$ cat config.mk
export PLATFORM = asap7
export DESIGN_NAME = serial_shift_adder
export DESIGN_NICKNAME = d
export VERILOG_FILES = /design/src/rtl/serial_shift_adder.sv
export SDC_FILE = /design/constraint.sdc
export NUM_CORES = 1
export LEC_CHECK = 0
export BUFFER_PORTS_ARGS = -buffer_cell BUFx2_ASAP7_75t_R
export CAP_MARGIN = 20
export CORE_MARGIN = 1
export CORE_UTILIZATION = 61
export CORNER = TC
export DETAILED_ROUTE_END_ITERATION = 16
export PLACE_DENSITY_LB_ADDON = 0.3
export RECOVER_POWER = 100
export SETUP_SLACK_MARGIN = 20.0
export SLEW_MARGIN = 20
export SYNTH_ARGS = -nofsm -noshare
export SYNTH_HDL_FRONTEND = slang
export SYNTH_SLANG_ARGS = --single-unit
$ cat constraint.sdc
# times in ps, capacitances in fF
create_clock -name clk -period 360 [get_ports clk]
set_input_delay 0 -clock clk [delete_from_list [all_inputs] [get_ports clk]]
set_output_delay 0 -clock clk [all_outputs]
set_load 2 [all_outputs]
$ cat src/rtl/serial_shift_adder.sv
// rtl/serial_shift_adder.sv - serial LSB-first adder/subtractor with valid/ready handshakes
//
// Purpose:
//   Two WIDTH-bit operands are captured in parallel, then summed LSB-first,
//   BITS_PER_CYCLE bits per clock, with a carry flip-flop linking slices.
//   Subtraction is A + ~B + 1 (B inverted at capture, carry seeded with 1).
//
// Parameters:
//   WIDTH           operand/result width (>= 2)
//   BITS_PER_CYCLE  bits summed per clock (must divide WIDTH)
//
// Ports:
//   clk        in   rising-edge clock
//   reset      in   asynchronous active-high reset
//   in_valid   in   operand request valid
//   in_ready   out  block can accept an operand request
//   a, b       in   operands
//   sub        in   0: A+B, 1: A-B
//   out_valid  out  result valid, held until accepted
//   out_ready  in   consumer accepts the result
//   result     out  sum/difference
//   cout       out  final carry (sub mode: 1 = no borrow)
//   overflow   out  signed overflow
//   acc_sel    in   (SERIAL_ADDER_ACCUM_EN only) take A from the last result
//
// Optional feature macro: SERIAL_ADDER_ACCUM_EN
module serial_shift_adder #(
  parameter int WIDTH          = 16,
  parameter int BITS_PER_CYCLE = 1
) (
  input  logic             clk,
  input  logic             reset,
  input  logic             in_valid,
  output logic             in_ready,
  input  logic [WIDTH-1:0] a,
  input  logic [WIDTH-1:0] b,
  input  logic             sub,
  output logic             out_valid,
  input  logic             out_ready,
  output logic [WIDTH-1:0] result,
  output logic             cout,
  output logic             overflow
`ifdef SERIAL_ADDER_ACCUM_EN
  ,
  input  logic             acc_sel
`endif
);

  localparam int NSL = WIDTH / BITS_PER_CYCLE;
  localparam int CW  = $clog2(NSL + 1);

  generate
    if (WIDTH < 2 || (WIDTH % BITS_PER_CYCLE) != 0) begin : g_bad_cfg
      $error("serial_shift_adder: WIDTH must be >= 2 and a multiple of BITS_PER_CYCLE");
    end
  endgenerate

  localparam logic [1:0] IDLE  = 2'd0;
  localparam logic [1:0] SHIFT = 2'd1;
  localparam logic [1:0] DONE  = 2'd2;

  logic [1:0]                state_q, state_d;
  logic [WIDTH-1:0]          op_a_q, op_a_d;
  logic [WIDTH-1:0]          op_b_q, op_b_d;
  logic [WIDTH-1:0]          res_q, res_d;
  logic                      carry_q, carry_d;
  logic                      cout_q, cout_d;
  logic                      ovf_q, ovf_d;
  logic [CW-1:0]             cnt_q, cnt_d;

  logic [BITS_PER_CYCLE-1:0] a_sl, b_sl;
  logic [BITS_PER_CYCLE:0]   slice_sum;
  logic                      msb_cin;
  logic                      accept;
  logic                      last_shift;
  logic                      shift_done;
  logic [WIDTH-1:0]          a_src;

  assign in_ready  = (state_q == IDLE) | ((state_q == DONE) & out_ready);
  assign out_valid = (state_q == DONE);
  assign accept    = in_valid & in_ready;
  assign result    = res_q;
  assign cout      = cout_q;
  assign overflow  = ovf_q;

`ifdef SERIAL_ADDER_ACCUM_EN
  // res_q only changes in SHIFT, and acceptance never happens in SHIFT, so
  // here it always holds the last completed result (0 after reset).
  assign a_src = acc_sel ? res_q : a;
`else
  assign a_src = a;
`endif

  assign a_sl       = op_a_q[BITS_PER_CYCLE-1:0];
  assign b_sl       = op_b_q[BITS_PER_CYCLE-1:0];
  assign slice_sum  = {1'b0, a_sl} + {1'b0, b_sl} + {{BITS_PER_CYCLE{1'b0}}, carry_q};
  // Carry into the top bit of this slice, recovered from that bit's sum.
  assign msb_cin    = a_sl[BITS_PER_CYCLE-1] ^ b_sl[BITS_PER_CYCLE-1] ^ slice_sum[BITS_PER_CYCLE-1];
  assign last_shift = (cnt_q == CW'(NSL - 1));
  assign shift_done = (cnt_q == CW'(NSL));

  always_comb begin
    state_d = state_q;
    op_a_d  = op_a_q;
    op_b_d  = op_b_q;
    res_d   = res_q;
    carry_d = carry_q;
    cout_d  = cout_q;
    ovf_d   = ovf_q;
    cnt_d   = cnt_q;

    case (state_q)
      IDLE: ;
      SHIFT: begin
        if (!shift_done) begin
          op_a_d  = op_a_q >> BITS_PER_CYCLE;
          op_b_d  = op_b_q >> BITS_PER_CYCLE;
          // New slice enters from the MSB end; after NSL slices the LSB slice sits at bit 0.
          res_d   = WIDTH'({slice_sum[BITS_PER_CYCLE-1:0], res_q} >> BITS_PER_CYCLE);
          carry_d = slice_sum[BITS_PER_CYCLE];
          cnt_d   = cnt_q + CW'(1);
          if (last_shift) begin
            cout_d = slice_sum[BITS_PER_CYCLE];
            ovf_d  = msb_cin ^ slice_sum[BITS_PER_CYCLE];
          end
        end else begin
          // Extra cycle after the final slice gives the documented N+1 latency.
          state_d = DONE;
        end
      end
      DONE: begin
        if (out_ready) state_d = IDLE;
      end
      default: state_d = IDLE;
    endcase

    if (accept) begin
      state_d = SHIFT;
      op_a_d  = a_src;
      op_b_d  = sub ? ~b : b;
      carry_d = sub;
      cnt_d   = '0;
    end
  end

  always_ff @(posedge clk or posedge reset) begin
    if (reset) begin
      state_q <= IDLE;
      op_a_q  <= '0;
      op_b_q  <= '0;
      res_q   <= '0;
      carry_q <= 1'b0;
      cout_q  <= 1'b0;
      ovf_q   <= 1'b0;
      cnt_q   <= '0;
    end else begin
      state_q <= state_d;
      op_a_q  <= op_a_d;
      op_b_q  <= op_b_d;
      res_q   <= res_d;
      carry_q <= carry_d;
      cout_q  <= cout_d;
      ovf_q   <= ovf_d;
      cnt_q   <= cnt_d;
    end
  end

endmodule

== After elaboration in Yosys (flattened, before gate mapping) ==
Cells that the tools add are included.
Widths: inputs -> output; s select.

* Equal/unequal tests: 8
* Add/subtract/negate cells: 3
* Reduce and logical (&&, ||, !) cells: 6
* Multiplexer cells: 17
* Bitwise operators: 8

{| class="wikitable"
|+ Operator list
! kind !! number
|-
| $mux 16 || 7
|-
| $not 16->16 || 1
|-
| $mux 5 || 3
|-
| $mux 2 || 3
|-
| $pmux 2 s3 || 1
|-
| $reduce_and 3->1 || 2
|-
| $add 5x1->5 const B || 1
|-
| $eq 5x4->1 const B || 1
|-
| $eq 5x5->1 const B || 1
|-
| $ne 2x2->1 const B || 2
|-
| $reduce_and 2->1 || 2
|-
| $mux 1 || 3
|-
| $ne 3x1->1 const B || 1
|-
| $ne 3x3->1 const B || 1
|-
| $xor 1x1->1 || 3
|-
| $add 1x1->2 || 1
|-
| $add 2x1->2 || 1
|-
| $and 1x1->1 || 2
|-
| $eq 2x1->1 const B || 1
|-
| $eq 2x2->1 const B || 1
|-
| $logic_not 2->1 || 1
|-
| $reduce_bool 2->1 || 1
|-
| $not 1->1 || 1
|-
| $or 1x1->1 || 1
|}

* Logic and storage cells: 50
* Output and inout bits: 20
* Register bits: 58
* Bits of input ports: 37

== Logic depth before layout (Yosys ltp) ==
Gate-level depths: netlist of run 1.

* Word-level depth: 6
* Mapped depth: 7
* Gate-level depth less buffers: 4

== Worst setup path after synthesis of run 1 ==
No wires, ideal clock.

* Path type: flip-flop to flip-flop
* From: register cnt_q[0]
* To: register op_a_q[0]
* Clock period less this slack: 255.3 ps
* Slack: 104.7 ps
* Cell stages (with the launch flop): 6
* Arrival time: 228.3 ps
* Cell sequence: DFFASRHQNx1 -> AND4x1 -> AO211x2 -> NAND2x2 -> BUFx3 -> OAI21x1

* Word-level cells in the longest chain between the ends: 3

{| class="wikitable"
|+ RTL lines
! what !! line !! text
|-
| start, declared || 69 || <nowiki>logic [CW-1:0] cnt_q, cnt_d;</nowiki>
|-
| start signal, assigned || 164 || <nowiki>cnt_q <= cnt_d;</nowiki>
|-
| $eq 5x5->1 || 100 || <nowiki>assign shift_done = (cnt_q == CW'(NSL));</nowiki>
|-
| $ne 2x2->1 (no line) || n/a ||
|-
| $reduce_and 2->1 (no line) || n/a ||
|-
| end signal, assigned || 158 || <nowiki>op_a_q <= op_a_d;</nowiki>
|-
| end, declared || 63 || <nowiki>logic [WIDTH-1:0] op_a_q, op_a_d;</nowiki>
|}

No other way between the ends.
A chain may end at the register's enable or synchronous reset.

== Worst setup path in the final report of run 1 ==
* From: register cnt_q[0]
* To: register carry_q

* Word-level cells in the longest chain between the ends: 3

{| class="wikitable"
|+ RTL lines
! what !! line !! text
|-
| $eq 5x5->1 || 100 ||
|-
| $ne 2x2->1 (no line) || n/a ||
|-
| $reduce_and 2->1 (no line) || n/a ||
|-
| end signal, assigned || 161 || <nowiki>carry_q <= carry_d;</nowiki>
|-
| end, declared || 66 || <nowiki>logic carry_q, carry_d;</nowiki>
|}

No other way between the ends.

==> summary.txt, run 1 <==
Detailed routing
  • Wl on M2: 288 um
  • Final ANT Viol Nets: 0
  • WL/cell: 1.74 um
  • DRT iter0 DRCs: 54
  • Via/cell ratio: 6.26
  • Via count: 3334
  • Post-route DRC: 0
  • WL M3: 496 um
  • WL M4: 107 um
  • DR pass1 iterations: 4
  • DRT Wirelength: 929 um

Logic synthesis
  • Top-area cell type share of the netlist area: 0.504
  • Fraction of registers with async set/reset: 1.00
  • #FFs+latches synth: 58
  • Prevailing post-synth register cell: DFFASRHQNx1
  • Distinct cells, synth: 30
  • Xor/xnor share of the synthesized area: 0.0661
  • Cells after Synth: 266
  • Synth area leader: DFFASRHQNx1
  • Simple-gate share of the synthesized area: 0.136
  • Synthesized area: 43.7 um^2
  • Compound-Gate Fraction of Synth Area: 0.224
  • Adder-cell share of the synthesized area: 0.00468
  • Mean post-synth cell area: 0.164 um^2
  • Main combinational cell family by area after synthesis: compound AO/OA/AOI/OAI gates
  • Synth Warn #: 1
  • Largest cells by area after synthesis: DFFASRHQNx1 50%, OA21x2 7.9%, AOI221x1 7.0%
  • Register area share after synthesis: 0.504

Placement
  • Post-DP HPWL: 526 um
  • Gp weighted congestion: 0.526
  • PortBufs: 56

Worst setup path
  • CP Capture Type: flop
  • WS Path Type: flop to flop
  • R2R Path End: carry_q
  • Reg2reg start: cnt_q[0]
  • Crit path max fanout: 34
  • Reg-to-reg slack, setup: 27 ps
  • Critical Path Start: cnt_q[0]
  • WP data arrival: 390 ps
  • R2R depth: 5
  • Worst Path Required: 417 ps
  • CP Launch Type: flop
  • Worst Setup EP: carry_q

STA
  • Max Freq: 3000 MHz
  • Sum of negative setup slack: 0 ps
  • Slew of the pin with the lowest slew margin: 172 ps
  • Final Hold Viols: 0
  • Unrepaired setup endpoints after global routing: false
  • Final setup fails: 0
  • Worst Skew: 5.77 ps
  • Tmin final: 333 ps
  • Tcrit/Tclk final: 0.925
  • Fin. max-slew vios: 0
  • Worst rel slew slack: 0.463

CTS
  • CTS Buffer Depth: 2
  • # resized after CTS: 0
  • CTS HTree Levels: 3
  • Post-CTS setup buffers: 0
  • Worst skew pair latency: 63 ps
  • CTS buffer count: 9
  • Clk slew on worst S/H paths: 31 ps
  • CTS Sinks: 58
  • CTS tree: done
  • Clk root buf: BUFx2

Finish
  • Layout cell share with drive strength beyond 1: 0.478
  • Commonest non-fill, non-tap cells in the layout: 159 x BUFx2, 58 x DFFASRHQNx1, 58 x TIEHIx1, 34 x NAND2x1, 34 x OA21x2
  • Most common cell after layout, fill and taps aside: BUFx2
  • Layout fillers: 292
  • P&R area growth vs syn: 34.9%
  • Layout Nets: 505
  • Antenna cells: 0

Pwr
  • Design Power: 0.926 mW
  • Maximum vdd drop: 4.90 mV
  • Power per cell area: 15700 nW/um^2
  • Leakage: 38.9 nW

Min path
  • HP Class: input pin to flop
  • Hold path depth: 6

Global routing
  • Vias in the first global route: 3176
  • Grt total ovfl: 0
  • First-pass GRT wire length: 1440 um
  • Largest net degree at the start of global routing: 59
  • GRT Total Usage: 0.103

Floorplanning
  • Chip Height: 10.5 um
  • Die area: 109 um^2
  • Std-Cell Rows: 31
  • Core area: 70.5 um^2
  • Die Wd: 10.5 um
  • Ports: 57
  • Starting density of the core: 0.619

Run status
  • Status: complete, no violations

Run
  • Max Cap Viol: 0
==> worst min path at each step <==
stage,from,to,slack [ps]
CTS,b[6],op_b_q[6],0.1
finish,a[7],op_a_q[7],4
global placement,a[15],op_a_q[15],28
global route,a[7],op_a_q[7],0.7
floorplan,in_valid,op_a_q[15],10
detailed placement,a[15],op_a_q[15],28
==> Yosys cell counts (all sizes together), types with 2 or more instances <==
master,instances
AOI221,15
NOR2,3
AND4,2
AO21,3
BUF,18
AOI21,2
AO32,2
OA211,2
INV,29
DFFASRHQN,58
AND3,18
OAI21,16
NAND2,35
AND2,2
OA21,34
XOR2,2
XNOR2,16
==> where the power goes <==
| part | internal, mW | total (mW) | switching (mW) |
|---|---|---|---|
| combinational | 0.201 | 0.407 | 0.206 |
| sequential | 0.311 | 0.383 | 0.0719 |
| clock | 0.0632 | 0.136 | 0.0726 |
| total | 0.576 | 0.926 | 0.350 |
==> registers in the layout, summed over array words and instances, names as in the netlist <==
name,count
carry_q,1
cnt_q,5
state_q,2
op_b_q,16
cout,1
op_a_q,16
overflow,1
result,16
==> cell families after synthesis <==
| family | count (synthesis) |
|---|---|
| AOI/OAI and AO/OA | 76 |
| adders and majority gates | 1 |
| DFF | 58 |
| and+or+nand+nor | 65 |
| buffers and inverters | 47 |
| other | 1 |
| xor gates and xnor gates | 18 |
==> cell type report <==
cell class	count	area, um^2	area share
clock buffer	12	1.27	0.0215
sequential	58	22.0	0.373
inverter	29	1.27	0.0215
tie	58	2.54	0.0431
tap	62	1.81	0.0307
timing repair buffer	151	11.0	0.187
clock inverter	3	0.233	0.00396
multi-input combinational	160	18.7	0.318
==> layer usage <==
metal,part of all wire,track usage
M4,0.12,0.0400
M3,0.53,0.213
M5,0.039,0.0367
M7,0,0
M6,0,0
M2,0.31,0.214
==> metrics by stage <==
step	cell area, um^2	hold WS, ps	util	cells	setup WS, ps
2_1_floorplan	46.1	10.1	-	323	105
3_3_place_gp	50.9	28.1	0.721	427	72.8
3_5_place_dp	50.9	27.9	0.721	427	68.2
4_1_cts	58.3	0.111	0.827	524	61.3
5_1_grt	58.9	0.701	0.835	533	20.9
6_report	58.9	3.61	0.835	533	27.0
==> critical path, cell delays in order (launching register included) <==
cell	delay [ps]
DFFASRHQNx1	85
AND4x1	50
AOI211x1	28
BUFx2	71
OR3x1	47
OA211x2	38
==> what timing repair did <==
item	in CTS	in global routing
hold endpoints to repair	83	37
hold buffers	82	7
endpoints found under the setup margin	0	0
Power figures use the tool's default switching activity.
==> run 2: changes to the inputs <==
--- a/config.mk
+++ b/config.mk
@@ -7,6 +7,7 @@
 export LEC_CHECK = 0
 export BUFFER_PORTS_ARGS = -buffer_cell BUFx2_ASAP7_75t_R
 export CAP_MARGIN = 20
+export CORE_ASPECT_RATIO = 0.8
 export CORE_MARGIN = 1
 export CORE_UTILIZATION = 61
 export CORNER = TC
==> run 2 against run 1 <==
  * Via count fell by 2.9%
  * Power fell by 0.66%
  * Sequential share of layout area up 0.53 points
  * Combinational power is essentially flat
  * Hold slack got worse by 0.92 ps
==> summary.txt, run 2 (same netlist as run 1, synthesis figures left out) <==
CTS
  • Hold buffers post-CTS: 73
  • CTS HTree Levels: 3
  • CTS buffer count: 9
  • Post-CTS setup buffers: 0
  • CTS Sinks: 58
  • Clk root buf: BUFx2
  • Worst skew pair latency: 61 ps
  • CTS Buffer Depth: 2
  • CTS tree: done
  • # resized after CTS: 0
  • Clk slew on worst S/H paths: 28 ps

Global routing
  • First-pass GRT wire length: 1360 um
  • GRT Total Usage: 0.0968
  • Largest net degree at the start of global routing: 59
  • Vias in the first global route: 2972
  • Grt total ovfl: 0

Finish
  • Layout Nets: 496
  • Area taken by multi-input logic gates: 18.7 um^2
  • Layout fillers: 299
  • P&R area growth vs syn: 33.0%
  • Final non-filler cell total: 515
  • Layout cell share with drive strength beyond 1: 0.466
  • Commonest non-fill, non-tap cells in the layout: 149 x BUFx2, 58 x DFFASRHQNx1, 58 x TIEHIx1, 34 x NAND2x1, 34 x OA21x2
  • Sequential cell area: 22.0 um^2
  • Antenna cells: 0
  • Most common cell after layout, fill and taps aside: BUFx2

Min path
  • Hold wc startpoint: b[0]
  • HP Class: input pin to flop
  • Hold path depth: 5
  • Hold Path Sink: op_b_q[0]

Pwr
  • Power per cell area: 15800 nW/um^2
  • Clk network pwr share: 0.145
  • Cell Int Power: 0.579 mW
  • Leakage: 38.5 nW
  • Design Power: 0.920 mW
  • Switching portion of total power: 0.370
  • Sequential share of power: 0.414
  • Combinational power share: 0.441
  • Maximum vdd drop: 5.26 mV
  • Switching Power: 0.340 mW

STA
  • Tmin final: 320 ps
  • Worst hold slack: 2.69 ps
  • Final WS setup: 40.3 ps
  • Final Hold Viols: 0
  • Tcrit/Tclk final: 0.888
  • Slew of the pin with the lowest slew margin: 172 ps
  • Worst rel slew slack: 0.462
  • Worst Skew: 5.21 ps
  • Max Freq: 3130 MHz
  • Unrepaired setup endpoints after global routing: false
  • Fin. max-slew vios: 0
  • Final setup fails: 0
  • Sum of negative setup slack: 0 ps

Detailed routing
  • Via/cell ratio: 6.29
  • WL M3: 454 um
  • Final ANT Viol Nets: 0
  • Post-route DRC: 0
  • DRT Wirelength: 880 um
  • WL/cell: 1.71 um
  • DRT iter0 DRCs: 93
  • Wl on M2: 297 um
  • Via count: 3237
  • WL M4: 94 um
  • Highest routed layer: M5
  • DR pass1 iterations: 3

Placement
  • Setup Slack @ Placement: 75.7 ps
  • Post-DP HPWL: 527 um
  • Gp weighted congestion: 0.563
  • Inst Count DP: 419
  • PortBufs: 56

Run status
  • Status: complete, no violations

Floorplanning
  • Core area: 68.5 um^2
  • Die area: 110 um^2
  • Ports: 57
  • Chip Height: 9.57 um
  • Die Wd: 11.5 um
  • Starting density of the core: 0.637
  • Std-Cell Rows: 27

Run
  • Max Cap Viol: 0

Worst setup path
  • Reg-to-reg slack, setup: 40 ps
  • WP data arrival: 364 ps
  • Crit path max fanout: 18
  • Reg2reg start: cnt_q[0]
  • Worst Path Required: 405 ps
  • R2R depth: 5
  • R2R Path End: op_a_q[15]
  • CP Launch Type: flop
  • CP Capture Type: flop
  • WS Path Type: flop to flop
run 2: cell types whose count changed in the layout (fill, tap and decap cells not counted):
cell and delta:
BUFx6f +1, INVx4 -1, BUFx8 +2, BUFx2 -10
BUFx10 -1, INVx3 -1
run 2: final cells by class:
cell class	count	share of cell area
Clock inverter	1	0.00126
Tap cell	54	0.0271
Tie cell	58	0.0437
Inverter	29	0.0219
Timing Repair Buffer	142	0.180
Multi-Input combinational cell	160	0.323
Sequential cell	58	0.379
Clock buffer	13	0.0244
run 2: worst max-delay path by stage:
| stage | endpoint | from |
|---|---|---|
| floorplan | op_a_q[0] | cnt_q[0] |
| global placement | op_a_q[15] | cnt_q[0] |
| detailed placement | op_a_q[15] | cnt_q[0] |
| CTS | op_a_q[15] | cnt_q[0] |
| global route | op_a_q[15] | cnt_q[0] |
| finish | op_a_q[15] | cnt_q[0] |
run 2: metal layers:
layer	vias to the layer above	global-route usage
M1	1218	-
M2	1732	0.207
M6	0	0
M7	-	0
M5	0	0.0316
M4	38	0.0404
M3	249	0.195
run 2: power by group through the flow:
stage | registers [mW] | clock network (mW) | logic, mW
2_1_floorplan | 0.375 | 0 | 0.338
3_3_place_gp | 0.383 | 0 | 0.381
3_5_place_dp | 0.384 | 0 | 0.388
4_1_cts | 0.379 | 0.133 | 0.402
5_1_grt | 0.385 | 0.139 | 0.425
6_report | 0.381 | 0.133 | 0.406
run 2: stage by stage:
stage	utilization	area, um^2
6_report	0.847	58.0
5_1_grt	0.847	58.0
4_1_cts	0.839	57.5
3_5_place_dp	0.740	50.7
3_3_place_gp	0.740	50.7
2_1_floorplan	-	46.1
run 2: worst max-delay path: stages, from the launching register on:
cell	delay (ps)
DFFASRHQNx1	82
AND4x1	50
AO211x2	59
BUFx2	56
AO32x1	34
BUFx2	19
==> run 3: changes to the inputs <==
--- a/config.mk
+++ b/config.mk
@@ -5,11 +5,12 @@
 export SDC_FILE = /design/constraint.sdc
 export NUM_CORES = 1
 export LEC_CHECK = 0
+export ABC_AREA = 1
 export BUFFER_PORTS_ARGS = -buffer_cell BUFx2_ASAP7_75t_R
 export CAP_MARGIN = 20
 export CORE_ASPECT_RATIO = 0.8
 export CORE_MARGIN = 1
-export CORE_UTILIZATION = 61
+export CORE_UTILIZATION = 63
 export CORNER = TC
 export DETAILED_ROUTE_END_ITERATION = 16
 export PLACE_DENSITY_LB_ADDON = 0.3
==> run 3 against run 2 <==
  * Combinational power rose by 45%
  * First-iteration DRC count decreased by 26%
  * Critical path depth rose by 1
  * Critical path type unchanged
  * Count of clock-buffer cells in the layout fell by 1
  * Largest cell class is now multi-input gates
  * Largest power group unchanged
  * Die area grew 12%
  * Highest routed layer unchanged
  * Power increased by 17%
  * Clock power about the same
==> summary.txt, run 3 <==
Detailed routing
  • WL/cell: 1.66 um
  • Via/cell ratio: 6.22
  • WL M4: 96 um
  • DRT iter0 DRCs: 69
  • Post-route DRC: 0
  • Wl on M2: 346 um
  • Final ANT Viol Nets: 0
  • DR pass1 iterations: 4
  • Via count: 3796
  • WL M3: 529 um
  • DRT Wirelength: 1010 um

Worst setup path
  • R2R Path End: op_b_q[11]
  • Slowest stage delay, CP: 79 ps
  • Worst Path Required: 401 ps
  • R2R depth: 6
  • Reg2reg start: state_q[1]
  • Bufs and invs on worst path: 2
  • WS Path Type: flop to flop
  • CP Capture Type: flop
  • Crit path max fanout: 14
  • WP data arrival: 371 ps
  • Largest delay share family, worst path: simple AND/OR/NAND/NOR gates
  • CP Launch Type: flop
  • CP most frequent cell: OAI21x1
  • Reg-to-reg slack, setup: 30 ps
  • Slowest cell on crit path: DFFASRHQNx1
  • Crit-path cells: INVx1 > NOR2x1 > OAI21x1 > NAND2x1 > INVx5 > OAI21x1

CTS
  • # resized after CTS: 0
  • Hold buffers post-CTS: 66
  • Worst skew pair latency: 62 ps
  • CTS Sinks: 58
  • Post-CTS setup buffers: 0
  • CTS buffer count: 9
  • CTS tree: done
  • Clk root buf: BUFx2
  • CTS HTree Levels: 3
  • Clk slew on worst S/H paths: 32 ps
  • CTS Buffer Depth: 2

Finish
  • P&R area growth vs syn: 26.4%
  • Antenna cells: 0
  • Layout Nets: 586
  • Most common cell after layout, fill and taps aside: BUFx2
  • Sequential cell area: 22.0 um^2
  • Layout fillers: 345
  • Area taken by multi-input logic gates: 25.0 um^2
  • Layout cell share with drive strength beyond 1: 0.313
  • Commonest non-fill, non-tap cells in the layout: 142 x BUFx2, 63 x INVx1, 58 x DFFASRHQNx1, 58 x TIEHIx1, 57 x NOR2x1

Logic synthesis
  • Register area share after synthesis: 0.423
  • Synth area leader: DFFASRHQNx1
  • Cells after Synth: 366
  • Prevailing post-synth register cell: DFFASRHQNx1
  • #FFs+latches synth: 58
  • Mean post-synth cell area: 0.142 um^2
  • Fraction of registers with async set/reset: 1.00
  • Most frequent cell after synthesis: INVx1
  • Synth Warn #: 1
  • Synthesized area: 52.0 um^2
  • Top-area cell type share of the netlist area: 0.423
  • Post-synth top cells: 62 x INVx1, 58 x DFFASRHQNx1, 56 x NOR2x1
  • Distinct cells, synth: 24
  • Largest cells by area after synthesis: DFFASRHQNx1 42%, NOR3x1 9.6%, NOR2x1 9.4%

Pwr
  • Switching Power: 0.506 mW
  • Switching portion of total power: 0.470
  • Combinational power share: 0.546
  • Power per cell area: 16400 nW/um^2
  • Leakage: 41.4 nW
  • Cell Int Power: 0.571 mW
  • Clk network pwr share: 0.123
  • Maximum vdd drop: 6.39 mV
  • Sequential share of power: 0.331

Run
  • Max Cap Viol: 0

Floorplanning
  • Starting density of the core: 0.657
  • Std-Cell Rows: 29
  • Die area: 123 um^2
  • Core area: 79.1 um^2
  • Die Wd: 12.2 um
  • Ports: 57
  • Chip Height: 10.1 um

STA
  • Final Hold Viols: 0
  • Worst Skew: 6.08 ps
  • Slew of the pin with the lowest slew margin: 159 ps
  • Max Freq: 3030 MHz
  • Worst rel slew slack: 0.502
  • Final WS setup: 30.4 ps
  • Final setup fails: 0
  • Tcrit/Tclk final: 0.916
  • Fin. max-slew vios: 0
  • Tmin final: 330 ps
  • Unrepaired setup endpoints after global routing: false
  • Sum of negative setup slack: 0 ps

Min path
  • Hold Path Sink: op_b_q[1]
  • Hold path depth: 6
  • Hold wc startpoint: b[1]
  • HP Class: input pin to flop

Global routing
  • First-pass GRT wire length: 1660 um
  • Largest net degree at the start of global routing: 59
  • Vias in the first global route: 3585
  • Grt total ovfl: 0
  • GRT Total Usage: 0.105

Placement
  • PortBufs: 56
  • Gp weighted congestion: 0.559
  • Setup Slack @ Placement: 75.9 ps
  • Post-DP HPWL: 607 um

Run status
  • Status: complete, no violations
run 3: cell types whose count changed after synthesis, sizes merged, moves of 4 or more:
cell / delta
AND3: -18
BUF: +4
INV: +36
OA21: -34
AO21: +16
AOI221: -15
NAND3: +4
NAND2: -9
NOR3: +30
AOI21: +19
OAI21: +25
NOR2: +54
run 3: cell families (layout without fill, tap and decap cells):
| kind of cell | after synthesis | in the layout | synth area share |
|---|---|---|---|
| adders and majority gates | 1 | 1 | 0.00393 |
| buffers and inverters | 87 | 216 | 0.0920 |
| other | 1 | 58 | 0.000842 |
| AOI/OAI and AO/OA | 82 | 82 | 0.173 |
| DFF | 58 | 58 | 0.423 |
| and+or+nand+nor | 120 | 120 | 0.254 |
| xor gates and xnor gates | 17 | 17 | 0.0525 |
run 3: per-stage QoR:
stage / power (mW) / utilization / instance area [um^2] / std cells / hold slack [ps]
after floorplan: 0.865 / - / 54.5 / 423 / 7.21
after global placement: 0.921 / 0.747 / 59.1 / 521 / 27.0
after detailed placement: 0.931 / 0.747 / 59.1 / 521 / 26.9
after CTS: 1.08 / 0.827 / 65.4 / 602 / 0.0107
after global routing: 1.12 / 0.831 / 65.7 / 610 / 0.104
final: 1.08 / 0.831 / 65.7 / 610 / 2.24
run 3: cell type report:
| cell class | instances | share of cell area |
|---|---|---|
| timing repair buffer | 136 | 0.152 |
| tap | 58 | 0.0257 |
| tie | 58 | 0.0386 |
| clock buffer | 12 | 0.0189 |
| sequential | 58 | 0.335 |
| inverter | 65 | 0.0444 |
| multi-input combinational | 220 | 0.381 |
| clock inverter | 3 | 0.00377 |
run 3: metal layers:
| layer | GRT usage | part of all wire | vias to the layer above |
|---|---|---|---|
| M1 | - | - | 1435 |
| M2 | 0.222 | 0.34 | 2046 |
| M3 | 0.223 | 0.52 | 260 |
| M4 | 0.0375 | 0.095 | 55 |
| M5 | 0.0323 | 0.041 | 0 |
| M6 | 0 | 0 | 0 |
| M7 | 0 | 0 | - |
run 3: worst register-to-register path, delay by kind of cell (launching register included):
kind,cells,stage delay (ps)
AND/OR/NAND/NOR,2,105
buffers and inverters,2,71
AO/OA/AOI/OAI,2,54
flip-flops,1,79
run 3: power groups by stage:
stage	Sequential [mW]	Combinational, mW	Clock [mW]
global placement	0.360	0.561	0
detailed placement	0.362	0.569	0
CTS	0.357	0.587	0.132
floorplan	0.348	0.516	0
global route	0.361	0.616	0.139
finish	0.357	0.587	0.132
run 3: how the worst max path moves through the flow:
stage	from	end	slack, ps	cells past startpoint
6_report	state_q[1]	op_b_q[11]	30	6
4_1_cts	state_q[1]	op_a_q[0]	53	8
5_1_grt	state_q[1]	op_b_q[11]	19	6
2_1_floorplan	state_q[1]	op_b_q[10]	86	8
3_5_place_dp	state_q[1]	op_a_q[13]	76	7
3_3_place_gp	state_q[1]	op_a_q[12]	84	7
